===== src/rtl/sram_ctrl_pkg.sv =====
// Shared types and limits for the SRAM access controller.
// Imported by the controller top and its address counter.
package sram_ctrl_pkg;

    typedef enum logic [1:0] {
        ST_IDLE,
        ST_SETUP,
        ST_WRITE,
        ST_INCADDR
    } sram_state_e;

    localparam int SRAM_ADDR_W_DEF = 19;
    localparam int SRAM_DATA_W_DEF = 8;
    localparam int WE_CYCLES_MAX   = 15;
    localparam int WE_CNT_W        = $clog2(WE_CYCLES_MAX + 1);

    // Preset for the WRITE-phase down counter, clamped into the legal range.
    function automatic logic [WE_CNT_W-1:0] we_preset(input int cycles);
        int c;
        c = cycles;
        if (c < 1) c = 1;
        if (c > WE_CYCLES_MAX) c = WE_CYCLES_MAX;
        return WE_CNT_W'(c - 1);
    endfunction

endpackage


===== src/rtl/sram_addr_counter.sv =====
// SRAM address counter: load, increment, wrap or saturate.
// Produces the sticky FULL flag and the EMPTY status.
module sram_addr_counter
    import sram_ctrl_pkg::*;
#(
    parameter int ADDR_WIDTH = SRAM_ADDR_W_DEF
) (
    input  logic                  clk,
    input  logic                  rst_n,
    input  logic                  load_en,
    input  logic [ADDR_WIDTH-1:0] load_val,
    input  logic                  inc_en,
    input  logic                  wrap_en,
    output logic [ADDR_WIDTH-1:0] addr,
    output logic                  full,
    output logic                  empty
);

    logic [ADDR_WIDTH-1:0] addr_q, addr_d;
    logic                  full_q, full_d;

    always_comb begin
        addr_d = addr_q;
        full_d = full_q;
        if (load_en) begin
            addr_d = load_val;
            full_d = 1'b0;
        end else if (inc_en) begin
            if (addr_q == {ADDR_WIDTH{1'b1}}) begin
                if (wrap_en) addr_d = '0;
                else         full_d = 1'b1;
            end else begin
                addr_d = addr_q + 1'b1;
            end
        end
    end

    always_ff @(posedge clk or negedge rst_n) begin
        if (!rst_n) begin
            addr_q <= '0;
            full_q <= 1'b0;
        end else begin
            addr_q <= addr_d;
            full_q <= full_d;
        end
    end

    assign addr  = addr_q;
    assign full  = full_q;
    assign empty = (addr_q == '0) && !full_q;

endmodule


===== src/rtl/sram_access_ctrl.sv =====
// Multi-channel SRAM write controller with a shared address counter.
// Requests are latched as pending bits and serviced one per idle cycle.
module sram_access_ctrl
    import sram_ctrl_pkg::*;
#(
    parameter int ADDR_WIDTH = SRAM_ADDR_W_DEF,
    parameter int DATA_WIDTH = SRAM_DATA_W_DEF,
    parameter int NUM_CH     = 2,
    parameter int WE_CYCLES  = 1
) (
    input  logic                         CLOCK,
    input  logic                         RESET_n,
    input  logic [NUM_CH-1:0]            WR_REQ,
    input  logic [NUM_CH*DATA_WIDTH-1:0] WR_DATA,
    output logic [NUM_CH-1:0]            WR_ACK,
    input  logic                         RD_INC,
    input  logic                         ADDR_LOAD,
    input  logic [ADDR_WIDTH-1:0]        ADDR_LOAD_VAL,
    input  logic                         WRAP_EN,
    output logic [ADDR_WIDTH-1:0]        SRAM_A,
    output logic [DATA_WIDTH-1:0]        SRAM_DQ_OUT,
    output logic                         SRAM_WE_n,
    output logic                         SRAM_OE_n,
    output logic                         BUSY,
    output logic                         EMPTY,
    output logic                         FULL,
    output logic                         OVERRUN
);

    localparam int CH_W = (NUM_CH > 1) ? $clog2(NUM_CH) : 1;

    // Assert asynchronously, release two clocks after RESET_n rises.
    logic [1:0] rst_sync_q, rst_sync_d;
    logic       rst_n;

    assign rst_sync_d = {rst_sync_q[0], 1'b1};

    always_ff @(posedge CLOCK or negedge RESET_n) begin
        if (!RESET_n) rst_sync_q <= '0;
        else          rst_sync_q <= rst_sync_d;
    end

    assign rst_n = rst_sync_q[1];

    sram_state_e state_q, state_d;
    logic [WE_CNT_W-1:0] cnt_q, cnt_d;
    logic [CH_W-1:0]     sel_q, sel_d;
    logic [DATA_WIDTH-1:0] dq_q, dq_d;
    logic [NUM_CH-1:0][DATA_WIDTH-1:0] hold_q, hold_d;
    logic [NUM_CH-1:0]   wr_pend_q, wr_pend_d;
    logic [NUM_CH-1:0]   ack_q, ack_d;
    logic [ADDR_WIDTH-1:0] ld_val_q, ld_val_d;
    logic ld_pend_q, ld_pend_d;
    logic inc_pend_q, inc_pend_d;
    logic ovr_q, ovr_d;
    logic we_n_q, we_n_d;
    logic oe_n_q, oe_n_d;
    logic busy_q, busy_d;

    logic            addr_load_en;
    logic            addr_inc_en;
    logic            cnt_full;
    logic [CH_W-1:0] first_ch;

    always_comb begin
        first_ch = '0;
        for (int c = NUM_CH - 1; c >= 0; c--) begin
            if (wr_pend_q[c]) first_ch = CH_W'(c);
        end
    end

    always_comb begin
        state_d      = state_q;
        cnt_d        = cnt_q;
        sel_d        = sel_q;
        dq_d         = dq_q;
        hold_d       = hold_q;
        wr_pend_d    = wr_pend_q;
        ack_d        = '0;
        ld_val_d     = ld_val_q;
        ld_pend_d    = ld_pend_q;
        inc_pend_d   = inc_pend_q;
        ovr_d        = ovr_q;
        addr_load_en = 1'b0;
        addr_inc_en  = 1'b0;

        unique case (state_q)
            ST_IDLE: begin
                if (ld_pend_q) begin
                    addr_load_en = 1'b1;
                    ld_pend_d    = 1'b0;
                    ovr_d        = 1'b0;
                end else if (inc_pend_q) begin
                    addr_inc_en = 1'b1;
                    inc_pend_d  = 1'b0;
                end else if (|wr_pend_q) begin
                    sel_d   = first_ch;
                    dq_d    = hold_q[first_ch];
                    state_d = ST_SETUP;
                end
            end
            ST_SETUP: begin
                // A saturated, non-wrapping counter drops the write.
                if (cnt_full && !WRAP_EN) begin
                    ovr_d            = 1'b1;
                    ack_d[sel_q]     = 1'b1;
                    wr_pend_d[sel_q] = 1'b0;
                    state_d          = ST_INCADDR;
                end else begin
                    cnt_d   = we_preset(WE_CYCLES);
                    state_d = ST_WRITE;
                end
            end
            ST_WRITE: begin
                if (cnt_q == '0) begin
                    ack_d[sel_q]     = 1'b1;
                    wr_pend_d[sel_q] = 1'b0;
                    state_d          = ST_INCADDR;
                end else begin
                    cnt_d = cnt_q - 1'b1;
                end
            end
            ST_INCADDR: begin
                if (ld_pend_q) begin
                    addr_load_en = 1'b1;
                    ld_pend_d    = 1'b0;
                    ovr_d        = 1'b0;
                end else begin
                    addr_inc_en = 1'b1;
                end
                state_d = ST_IDLE;
            end
            default: state_d = ST_IDLE;
        endcase

        for (int c = 0; c < NUM_CH; c++) begin
            if (WR_REQ[c]) begin
                if (wr_pend_q[c]) ovr_d = 1'b1;
                wr_pend_d[c] = 1'b1;
                hold_d[c]    = WR_DATA[c*DATA_WIDTH +: DATA_WIDTH];
            end
        end

        if (ADDR_LOAD && !ld_pend_q) begin
            ld_pend_d = 1'b1;
            ld_val_d  = ADDR_LOAD_VAL;
        end
        if (RD_INC) inc_pend_d = 1'b1;

        we_n_d = (state_d != ST_WRITE);
        oe_n_d = (state_d == ST_SETUP) || (state_d == ST_WRITE);
        busy_d = (state_d != ST_IDLE);
    end

    always_ff @(posedge CLOCK or negedge rst_n) begin
        if (!rst_n) begin
            state_q    <= ST_IDLE;
            cnt_q      <= '0;
            sel_q      <= '0;
            dq_q       <= '0;
            hold_q     <= '0;
            wr_pend_q  <= '0;
            ack_q      <= '0;
            ld_val_q   <= '0;
            ld_pend_q  <= 1'b0;
            inc_pend_q <= 1'b0;
            ovr_q      <= 1'b0;
            we_n_q     <= 1'b1;
            oe_n_q     <= 1'b0;
            busy_q     <= 1'b0;
        end else begin
            state_q    <= state_d;
            cnt_q      <= cnt_d;
            sel_q      <= sel_d;
            dq_q       <= dq_d;
            hold_q     <= hold_d;
            wr_pend_q  <= wr_pend_d;
            ack_q      <= ack_d;
            ld_val_q   <= ld_val_d;
            ld_pend_q  <= ld_pend_d;
            inc_pend_q <= inc_pend_d;
            ovr_q      <= ovr_d;
            we_n_q     <= we_n_d;
            oe_n_q     <= oe_n_d;
            busy_q     <= busy_d;
        end
    end

    sram_addr_counter #(
        .ADDR_WIDTH(ADDR_WIDTH)
    ) u_addr_cnt (
        .clk     (CLOCK),
        .rst_n   (rst_n),
        .load_en (addr_load_en),
        .load_val(ld_val_q),
        .inc_en  (addr_inc_en),
        .wrap_en (WRAP_EN),
        .addr    (SRAM_A),
        .full    (cnt_full),
        .empty   (EMPTY)
    );

    assign FULL        = cnt_full;
    assign OVERRUN     = ovr_q;
    assign WR_ACK      = ack_q;
    assign SRAM_DQ_OUT = dq_q;
    assign SRAM_WE_n   = we_n_q;
    assign SRAM_OE_n   = oe_n_q;
    assign BUSY        = busy_q;

endmodule


===== config.mk =====
export PLATFORM = asap7
export DESIGN_NAME = sram_access_ctrl
export DESIGN_NICKNAME = d
export VERILOG_FILES = /design/src/rtl/sram_ctrl_pkg.sv /design/src/rtl/sram_addr_counter.sv /design/src/rtl/sram_access_ctrl.sv
export SDC_FILE = /design/constraint.sdc
export NUM_CORES = 1
export LEC_CHECK = 0
export BUFFER_PORTS_ARGS = -buffer_cell BUFx4_ASAP7_75t_R
export CAP_MARGIN = 20
export CORE_MARGIN = 1.5
export CORE_UTILIZATION = 57
export CORNER = TC
export DETAILED_ROUTE_END_ITERATION = 16
export PLACE_DENSITY = 0.88
export SKIP_CTS_REPAIR_TIMING = 1
export SLEW_MARGIN = 25
export SYNTH_ARGS = -nofsm -noshare
export SYNTH_HDL_FRONTEND = slang
export SYNTH_SLANG_ARGS = --single-unit

===== constraint.sdc =====
# times in ps, capacitances in fF
create_clock -name CLOCK -period 400 [get_ports CLOCK]
set_input_delay 80 -clock CLOCK [delete_from_list [all_inputs] [get_ports CLOCK]]
set_output_delay 80 -clock CLOCK [all_outputs]
set_load 1 [all_outputs]

# ---- After elaboration in Yosys (flattened, before gate mapping)
# Index checks and enable logic that the tools add are counted.
dict set report word_totals {
  input_bits 42
  elab_cells 121
  register_bits 82
}
dict set report op_classes {
  eq_ne 16
  order_cmp 3
  reduce_logical 28
  n_bitwise 4
  mux 49
  addsub 2
}
# op n
set ops {}
lappend ops {{19-bit 2-to-1 mux} 4}
lappend ops {{1-bit 2-to-1 mux} 26}
lappend ops {{19-bit by 1-bit adder with 19-bit output, second input constant} 1}
lappend ops {{19-bit == test, second input constant} 1}
lappend ops {{19-bit logical NOT} 1}
lappend ops {{2-bit 2-to-1 mux} 8}
lappend ops {{8-bit 2-to-1 mux} 2}
lappend ops {{3-bit inequality test, second input constant} 5}
lappend ops {{3-bit AND reduction} 4}
lappend ops {{2-bit nonzero test} 6}
lappend ops {{4-bit 2-to-1 mux} 2}
lappend ops {{2-bit inequality test, second input constant} 4}
lappend ops {{2-bit one-hot mux with 2 select lines} 2}
lappend ops {{2-bit one-hot mux with 4 select lines} 1}
lappend ops {{4-bit one-hot mux with 2 select lines} 1}
lappend ops {{2-bit == test, second input constant} 3}
lappend ops {{3-bit nonzero test} 2}
lappend ops {{2-bit by 1-bit == test with 1-bit output, second input constant} 2}
lappend ops {{1-bit logical AND} 4}
lappend ops {{4-bit logical NOT} 1}
lappend ops {{1-bit by 2-bit less-than comparator with 1-bit output, second input constant} 2}
lappend ops {{1-bit one-hot mux with 2 select lines} 2}
lappend ops {{2-bit AND reduction} 2}
lappend ops {{4-bit AND reduction} 1}
lappend ops {{other kinds (11)} 15}

# ---- Logic depth before layout (Yosys ltp)
# Gate-level depths: netlist of the first run.
dict set report logic_depth {
  word_depth 9
  depth_mapped 9
}

# ---- Hierarchy
# Synthesis of the first run repeated with hierarchy kept, for this count alone.
dict set report hier_totals {
  cells_unflattened 425
  hier_area_um2 61.542
}
# mod n_inst cells_per_inst area_each_um2
set by_module_without_submodules {}
lappend by_module_without_submodules {sram_access_ctrl 1 271 40.941}
lappend by_module_without_submodules {sram_addr_counter 1 154 20.602}

# ---- Worst setup path before layout of the first run
# No wires, ideal clock.
dict set report synth_timing {
  path_type {register -> register}
  start {register u_addr_cnt.addr_q[0] (netlist: u_addr_cnt.addr[0])}
  end {register u_addr_cnt.addr_q[12] (netlist: u_addr_cnt.addr[12])}
  path_buffers 1
  setup_slack_ps 96.5
  arrival_ps 275.4
  stages_incl_launch_ff 7
  path_cell_list {DFFASRHQNx1 > OR5x1 > OR3x1 > BUFx6f > OR5x1 > OA21x2 > OAI22x1}
}
dict set report synth_via {
  elab_chain_len 4
  word_cells_on_any_way 7
  cone_classes {add/sub (1); eq/ne (2); mux (3); reduce/logical (1)}
}
# item line
set synth_rtl {}
lappend synth_rtl {{from (decl)} sram_addr_counter.sv:19} ;# logic [ADDR_WIDTH-1:0] addr_q, addr_d;
lappend synth_rtl {{from (signal assigned)} sram_addr_counter.sv:43} ;# addr_q <= addr_d;
lappend synth_rtl {{19-bit by 1-bit adder with 19-bit output / 19-bit == test (equally long branches)} {sram_addr_counter.sv:33, sram_addr_counter.sv:29}}
lappend synth_rtl {{19-bit 2-to-1 mux} sram_addr_counter.sv:29} ;# if (addr_q == {ADDR_WIDTH{1'b1}}) begin
lappend synth_rtl {{19-bit 2-to-1 mux} sram_addr_counter.sv:28} ;# end else if (inc_en) begin
lappend synth_rtl {{19-bit 2-to-1 mux} sram_addr_counter.sv:25} ;# if (load_en) begin
# Parallel ways exist; a longest one is shown, timed or not. The select of a mux whose other input is x is not followed.
# A chain may end at the register's enable or synchronous reset.

# ---- Final worst setup path of the first run
dict set report layout_timing {
  start {register u_addr_cnt.addr_q[0] (netlist: u_addr_cnt.addr[0])}
  end {output EMPTY}
}
dict set report layout_via {
  elab_chain_len 2
}
# item line
set layout_rtl {}
lappend layout_rtl {{19-bit logical NOT} sram_addr_counter.sv:50} ;# assign empty = (addr_q == '0) && !full_q;
lappend layout_rtl {{1-bit logical AND} sram_addr_counter.sv:50}
lappend layout_rtl {{to (decl)} sram_access_ctrl.sv:25} ;# output logic EMPTY,
# Every way passes these cells.

==> results of run 1 <==
## area by class of cell
type	instances	area, um^2	area share
repair buffers	81	8.238	0.1112
tie cells	83	3.630	0.04901
multi-input cells	251	24.84	0.3354
inverters	56	2.464	0.03326
flip-flops and latches	82	31.08	0.4196
well taps	74	2.158	0.02913
clock buffers	16	1.662	0.02244
## power by group
part	internal (mW)	switching [mW]	total, mW
sequential	0.352	0.0871	0.439
combinational	0.301	0.293	0.595
clock	0.0693	0.0774	0.147
total	0.723	0.458	1.18
## final timing paths
path	end	slack, ps	depth (start not counted)
setup / recovery	EMPTY	35	4
hold reg to reg	rst_sync_q[1]	45	1
min in group CLOCK	hold_q[11]	33	2
hold / removal	rst_sync_q[1]	15	2
max in group asynchronous	ld_val_q[18]	204	2
setup reg to reg	u_addr_cnt.addr[18]	60	5
## sequential cells by signal, indices dropped and copies added, names as in the netlist
name,count
cnt_q,4
hold_q,16
ld_val_q,19
sel_q,1
SRAM_WE_n,1
OVERRUN,1
wr_pend_q,2
u_addr_cnt.addr,19
u_addr_cnt.full,1
SRAM_DQ_OUT,8
inc_pend_q,1
ld_pend_q,1
WR_ACK,2
SRAM_OE_n,1
BUSY,1
rst_sync_q,2
state_q,2
## metrics by stage
step                      hold WS (ps)  setup WS (ps)  instances  cell area (um^2)
after detailed placement         47.78          69.50        626             72.35
after global placement           47.17          74.54        626             72.35
after global routing             7.927          19.28        643             74.08
after CTS                       -2.756          32.05        642             74.01
final                            15.13          35.38        643             74.08
after floorplan                  46.63          37.48        495             63.86
## logic make-up (layout without fill, tap and decap cells)
logic type | Yosys count | after routing | synth area share
buf+inv | 79 | 153 | 0.07136
flops | 82 | 82 | 0.5157
simple gates | 120 | 120 | 0.1821
other cells | 1 | 83 | 0.0007257
xor+xnor | 1 | 1 | 0.002661
compound gates | 130 | 130 | 0.2274
## per-layer routing
metal	GRT usage	part of all wire	wire length, um
M5	0.03122	0.039	46
M4	0.02418	0.11	131
M3	0.1578	0.50	582
M6	0	0	0
M2	0.1849	0.35	407
M7	0	0	0
## cells in the mapped netlist, types with 6 or more instances
library cell,instances
DFFASRHQNx1,82
AO21x1,57
INVx1,56
NOR2x1,32
OA21x2,28
AND3x1,20
OR3x1,19
NAND2x1,17
BUFx2,15
OAI21x1,13
OR4x1,8
BUFx3,7
OR2x2,7
AOI21x1,6
==> results.cfg, run 1 <==
[clocking]
numCtsBuffers = 9
clock-root-buffer = BUFx2
cts_tree = built
clk_latency_ps = 67
clkTransAtPathRegs_ps = 38
htree_levels = 3
ctsLongestPathBuffers = 2
cts_num_sinks = 82

[final_layout]
drive_gt1_frac = 0.2619
nets = 606
final_cell_mix = TIEHIx1, DFFASRHQNx1, BUFx4, AO21x1, INVx1
final_util = 0.7228
syn_to_final_growth_pct = 22.91
fill_cells = 502
final_common_cell = TIEHIx1
n_antenna_cell = 0

[synthesis]
synth_seq_cells = 82
syn_inst = 413
synthDistinctLibCells = 31
synth.avg_cell_area_um2 = 0.1459
ys_top_cells_by_area = DFFASRHQNx1, AO21x1, OA21x2
synth_seq_area_share = 0.5157
yosys_warnings = 1
yosys.area.top_type_share = 0.5157
yosys.area.top_type = DFFASRHQNx1
synthFlopType = DFFASRHQNx1
syn-cell-area_um2 = 60.27
async_reset_ff_frac = 1.000

[global_route]
grt_use_total = 0.08080
overflow = 0
grt_pass1_wl_um = 1915
grt_max_degree = 48
grt_pass1_vias = 3959

[sta]
setup_tns_ps = 0
slew_headroom = 0.5194
drv_slew = 0
finalHoldViolations = 0
period_share = 0.9115
finClkSkew_ps = 7.072
period_needed_ps = 364.6
rsz0062_at_grt = false
finalSetupViolCount = 0
clock.fmax_mhz = 2743
worst_pin_slew_ps = 153.8

[detailed_routing]
routed_wl_um = 1168
vias = 4320
drc = 0
wire_per_inst_um = 1.816
dr.pass1.iters = 4
vias_per_cell = 6.719
drtIter0Drc = 134
drtAntennaViolNets = 0

[worst_setup_path]
crit_start = u_addr_cnt.addr[0]
cp_cell_sequence = AND4x1 > AND5x1 > AND3x1 > BUFx4
reg2reg_from = u_addr_cnt.addr[10]
start_kind = register
slowest_delay_ps = 86
crit_family = simple AND/OR/NAND/NOR gates
slowest_stage = DFFASRHQNx1
crit_type = register to output port
path_max_fanout = 8
crit_buf_inv = 1
arrival_ps = 285
crit_required_ps = 320
cp-end-kind = output port

[die]
die_y_um = 13.28
io_pins = 77
die_w_um = 13.28
initial_core_util = 0.5881
rows = 37
dieArea_um2 = 176.4
core_area_um2 = 102.5

[power]
power_density_nw_per_um2 = 15930
p_total_mw = 1.180
p_leak_nw = 48.86
vdd_drop_max_uv = 6384

[placed_design]
io_buffer_count = 76
finalWeightedCongestion = 0.5366
place_hpwl_um = 869.8

[outcome]
outcome = finished, final reports clean

[worst_hold_path]
hp-class = input port to async pin

[run]
cap_violations = 0
Note: power is estimated with default switching activity, not from simulation.
==> run 2, diff against run 1 <==
PLACE_DENSITY = 0.92   (was 0.88)
==> results.cfg, run 2 (synthesized netlist as in run 1, its figures left out) <==
[worst_setup_path]
path_max_fanout = 8
crit_type = register to output port
crit_required_ps = 320
start_kind = register
cp-end-kind = output port
cp_cell_sequence = AND4x1 > AND5x1 > AND3x1 > BUFx4
slowest_stage = DFFASRHQNx1
arrival_ps = 288
slowest_delay_ps = 89

[clocking]
cts_num_sinks = 82
cts_tree = built
ctsLongestPathBuffers = 2
htree_levels = 3
clkTransAtPathRegs_ps = 40
clk_latency_ps = 67
clock-root-buffer = BUFx2
numCtsBuffers = 9

[power]
power_density_nw_per_um2 = 15870
vdd_drop_max_uv = 5201
p_leak_nw = 48.49

[sta]
finClkSkew_ps = 6.383
drv_slew = 0
setup_tns_ps = 0
period_share = 0.9207
rsz0062_at_grt = false
whs_ps = 13.72
clock.fmax_mhz = 2715
worst_pin_slew_ps = 141.1
finalHoldViolations = 0
period_needed_ps = 368.3
slew_headroom = 0.5590
finalSetupViolCount = 0

[outcome]
outcome = finished, final reports clean

[die]
rows = 37
initial_core_util = 0.5881
core_area_um2 = 102.5
io_pins = 77
die_y_um = 13.28
dieArea_um2 = 176.4
die_w_um = 13.28

[final_layout]
drive_gt1_frac = 0.2619
syn_to_final_growth_pct = 22.52
design_area_um2 = 73.85
final_common_cell = TIEHIx1
final_cell_mix = TIEHIx1, DFFASRHQNx1, BUFx4, AO21x1, INVx1
nets = 606
n_antenna_cell = 0
fill_cells = 486

[run]
cap_violations = 0

[placed_design]
io_buffer_count = 76
finalWeightedCongestion = 0.5407
place_area_um2 = 72.29
place_hpwl_um = 904.1

[global_route]
grt_use_total = 0.08295
overflow = 0
grt_pass1_vias = 4023
grt_max_degree = 34
grt_pass1_wl_um = 1943

[detailed_routing]
dr.pass1.iters = 4
drc = 0
drtAntennaViolNets = 0
vias_per_cell = 6.729
vias = 4327
drtIter0Drc = 187
wire_per_inst_um = 1.843
routed_wl_um = 1185

[worst_hold_path]
hp-class = input port to async pin
-- run 2: cell types whose count changed in the layout (fill, tap and decap cells not counted), sizes merged --
cell,delta
BUF,-5
INV,+5
-- run 2: where the power goes --
part / internal, mW / switching [mW] / total, mW
Combinational: 0.300 / 0.294 / 0.594
Clock: 0.0493 / 0.0865 / 0.136
Sequential: 0.351 / 0.0908 / 0.442
Total: 0.700 / 0.471 / 1.17
-- run 2: worst paths after layout --
path	startpoint	endpoint	slack, ps	depth (start not counted)
setup / recovery	u_addr_cnt.addr[0]	EMPTY	32	4
hold / removal	RESET_n	rst_sync_q[0]	14	2
setup reg to reg	u_addr_cnt.addr[10]	u_addr_cnt.addr[18]	59	5
hold reg to reg	rst_sync_q[0]	rst_sync_q[1]	45	1
max in group asynchronous	rst_sync_q[1]	ld_val_q[2]	208	2
min in group CLOCK	WR_DATA[7]	hold_q[7]	31	2
-- run 2: metal layers --
metal,vias up,GRT usage,share of wire,wire length [um]
M7,-,0,0,0
M6,0,0,0,0
M5,0,0.03099,0.041,48
M4,52,0.02884,0.13,155
M3,346,0.1646,0.51,600
M2,2306,0.1837,0.32,381
M1,1623,-,-,-
-- run 2: cell type report --
cell class | count | area, um^2 | share of cell area
sequential | 82 | 31.08 | 0.4209
multi-input combinational | 251 | 24.84 | 0.3364
timing repair buffer | 81 | 8.179 | 0.1108
tie | 83 | 3.630 | 0.04916
inverter | 56 | 2.464 | 0.03337
tap | 74 | 2.158 | 0.02922
clock buffer | 11 | 1.064 | 0.01441
clock inverter | 5 | 0.4228 | 0.005726
-- run 2: through the flow --
step | worst slack (ps) | power [mW] | cells | util
floorplan | 37.48 | 0.9170 | 495 | -
global placement | 75.80 | 1.027 | 626 | 0.7053
detailed placement | 68.74 | 1.040 | 626 | 0.7053
CTS | 30.29 | 1.171 | 642 | 0.7198
global route | 17.21 | 1.217 | 643 | 0.7205
finish | 31.71 | 1.172 | 643 | 0.7205
-- run 2: worst max-delay path: cells and delay by family (launching register included) --
family / cells / cell delay [ps]
DFF: 1 / 89
buffers and inverters: 1 / 25
and+or+nand+nor: 3 / 107
==> run 3, diff against run 2 <==
ABC_AREA = 1   (was unset)
CORE_UTILIZATION = 58   (was 57)
==> results.cfg, run 3 <==
[outcome]
outcome = finished, final reports clean

[worst_setup_path]
cp-end-kind = register
rr_endpoint = u_addr_cnt.addr[5]
r2r_cells = 8
start_kind = register
arrival_ps = 415
crit_required_ps = 449
reg2reg_from = state_q[0]
ff2ff_setup_slack_ps = 34
crit_type = register to register
path_max_fanout = 10

[detailed_routing]
vias_per_cell = 6.413
drt-m2-wl_um = 418
vias = 4393
wl_m3_um = 638
wl_m4_um = 152
drc = 0
drtAntennaViolNets = 0
routed_wl_um = 1254
dr.pass1.iters = 3
wire_per_inst_um = 1.831
drtIter0Drc = 118

[synthesis]
yosys.area.top_type_share = 0.4739
synth_seq_cells = 82
yosys-top-cells-count = DFFASRHQNx1, NOR2x1, AO21x1
synthFlopType = DFFASRHQNx1
synthMostInstantiatedCell = DFFASRHQNx1
async_reset_ff_frac = 1.000
yosys_warnings = 1
syn-cell-area_um2 = 65.60
synthDistinctLibCells = 30
yosys.area.top_type = DFFASRHQNx1
ys_top_cells_by_area = DFFASRHQNx1, NOR2x1, AO21x1
synth_seq_area_share = 0.4739
syn_inst = 448
synth.avg_cell_area_um2 = 0.1464

[die]
rows = 38
core_area_um2 = 108.6
die_y_um = 13.63
io_pins = 77
dieArea_um2 = 185.9
die_w_um = 13.63
initial_core_util = 0.6041

[power]
vdd_drop_max_uv = 7493
p_leak_nw = 50.56
p_total_mw = 1.214
power_density_nw_per_um2 = 15290

[sta]
setup_ws_ps = 34.15
slew_headroom = 0.4557
finalHoldViolations = 0
setup_tns_ps = 0
finalSetupViolCount = 0
drv_slew = 0
finClkSkew_ps = 6.753
worst_pin_slew_ps = 174.2
clock.fmax_mhz = 2733
period_share = 0.9146
period_needed_ps = 365.8
rsz0062_at_grt = false

[final_layout]
stdcell_count = 685
syn_to_final_growth_pct = 21.07
drive_gt1_frac = 0.2348
n_antenna_cell = 0
final_common_cell = TIEHIx1
nets = 646
design_area_um2 = 79.42
final_cell_mix = TIEHIx1, DFFASRHQNx1, BUFx4, NOR2x1, AO21x1

[clocking]
ctsLongestPathBuffers = 2
clock-root-buffer = BUFx2
htree_levels = 3
clkTransAtPathRegs_ps = 41
cts_num_sinks = 82
clk_latency_ps = 69
numCtsBuffers = 9
cts_tree = built

[placed_design]
place_hpwl_um = 986.8
place_area_um2 = 77.87
dp_cells = 668
post-place-ws_ps = 39.92
finalWeightedCongestion = 0.5662
io_buffer_count = 76

[global_route]
grt_pass1_wl_um = 2065
overflow = 0
grt_pass1_vias = 4288
grt_use_total = 0.08565
grt_max_degree = 40

[run]
cap_violations = 0

[worst_hold_path]
hp-class = input port to async pin
run 3: changes by cell type after synthesis, moves of 8 or more:
cell / change
AOI211x1: +8
AOI21x1: +12
NAND2x1: +12
NAND2x2: +12
NAND3x1: +8
NOR2x1: +38
OA21x2: -25
OAI21x1: +12
OR3x1: -13
OR4x1: -8
XOR2x2: +8
run 3: worst max path at each step:
stage             startpoint                 end  depth (start not counted)
6_report          state_q[0]  u_addr_cnt.addr[5]                          8
5_1_grt           state_q[0]  u_addr_cnt.addr[5]                          8
4_1_cts           state_q[0]  u_addr_cnt.addr[6]                          8
3_5_place_dp      state_q[0]  u_addr_cnt.addr[6]                          8
3_3_place_gp      state_q[0]  u_addr_cnt.addr[5]                          8
2_1_floorplan  rst_sync_q[1]           SRAM_WE_n                          1
run 3: per-layer routing:
metal,vias up,global-route usage,share of wire
M6,0,0,0
M5,0,0.02358,0.035
M2,2333,0.1849,0.33
M7,-,0,0
M3,343,0.1794,0.51
M4,49,0.03010,0.12
M1,1668,-,-
run 3: critical path, cell delays in order (launching register included):
cell and delay (ps):
DFFASRHQNx1 80, XNOR2x1 51, AND2x4 43, NOR2x2 20, INVx2 10, OAI21x1 55, BUFx3 55, NAND2x1 17
OAI21x1 10
run 3: stage by stage:
stage	util	hold slack (ps)
2_1_floorplan	-	46.63
3_3_place_gp	0.7171	47.36
3_5_place_dp	0.7171	50.06
4_1_cts	0.7307	-4.746
5_1_grt	0.7313	6.499
6_report	0.7313	12.67
run 3: cell type report:
| type | instances | area, um^2 |
|---|---|---|
| flip-flops and latches | 82 | 31.08 |
| inverters | 59 | 2.668 |
| multi-input cells | 288 | 30.11 |
| fillers | 526 | 29.17 |
| clock buffers | 11 | 1.035 |
| repair buffers | 81 | 8.238 |
| clock inverters | 5 | 0.4374 |
| well taps | 76 | 2.216 |
| tie cells | 83 | 3.630 |
run 3: cells by family after synthesis:
| family | after synthesis | share of synthesized area |
|---|---|---|
| AND/OR/NAND/NOR | 165 | 0.2505 |
| AO/OA/AOI/OAI | 113 | 0.1838 |
| flip-flops | 82 | 0.4739 |
| buffers and inverters | 77 | 0.06646 |
| XOR/XNOR | 10 | 0.02467 |
| other | 1 | 0.0006668 |
run 3: power breakdown:
group | leakage (nW) | total [mW] | switching [mW] | internal, mW
clock network | 1.67 | 0.137 | 0.0891 | 0.0480
registers | 14.0 | 0.439 | 0.0936 | 0.345
logic | 34.9 | 0.639 | 0.358 | 0.281
total | 50.6 | 1.21 | 0.540 | 0.674
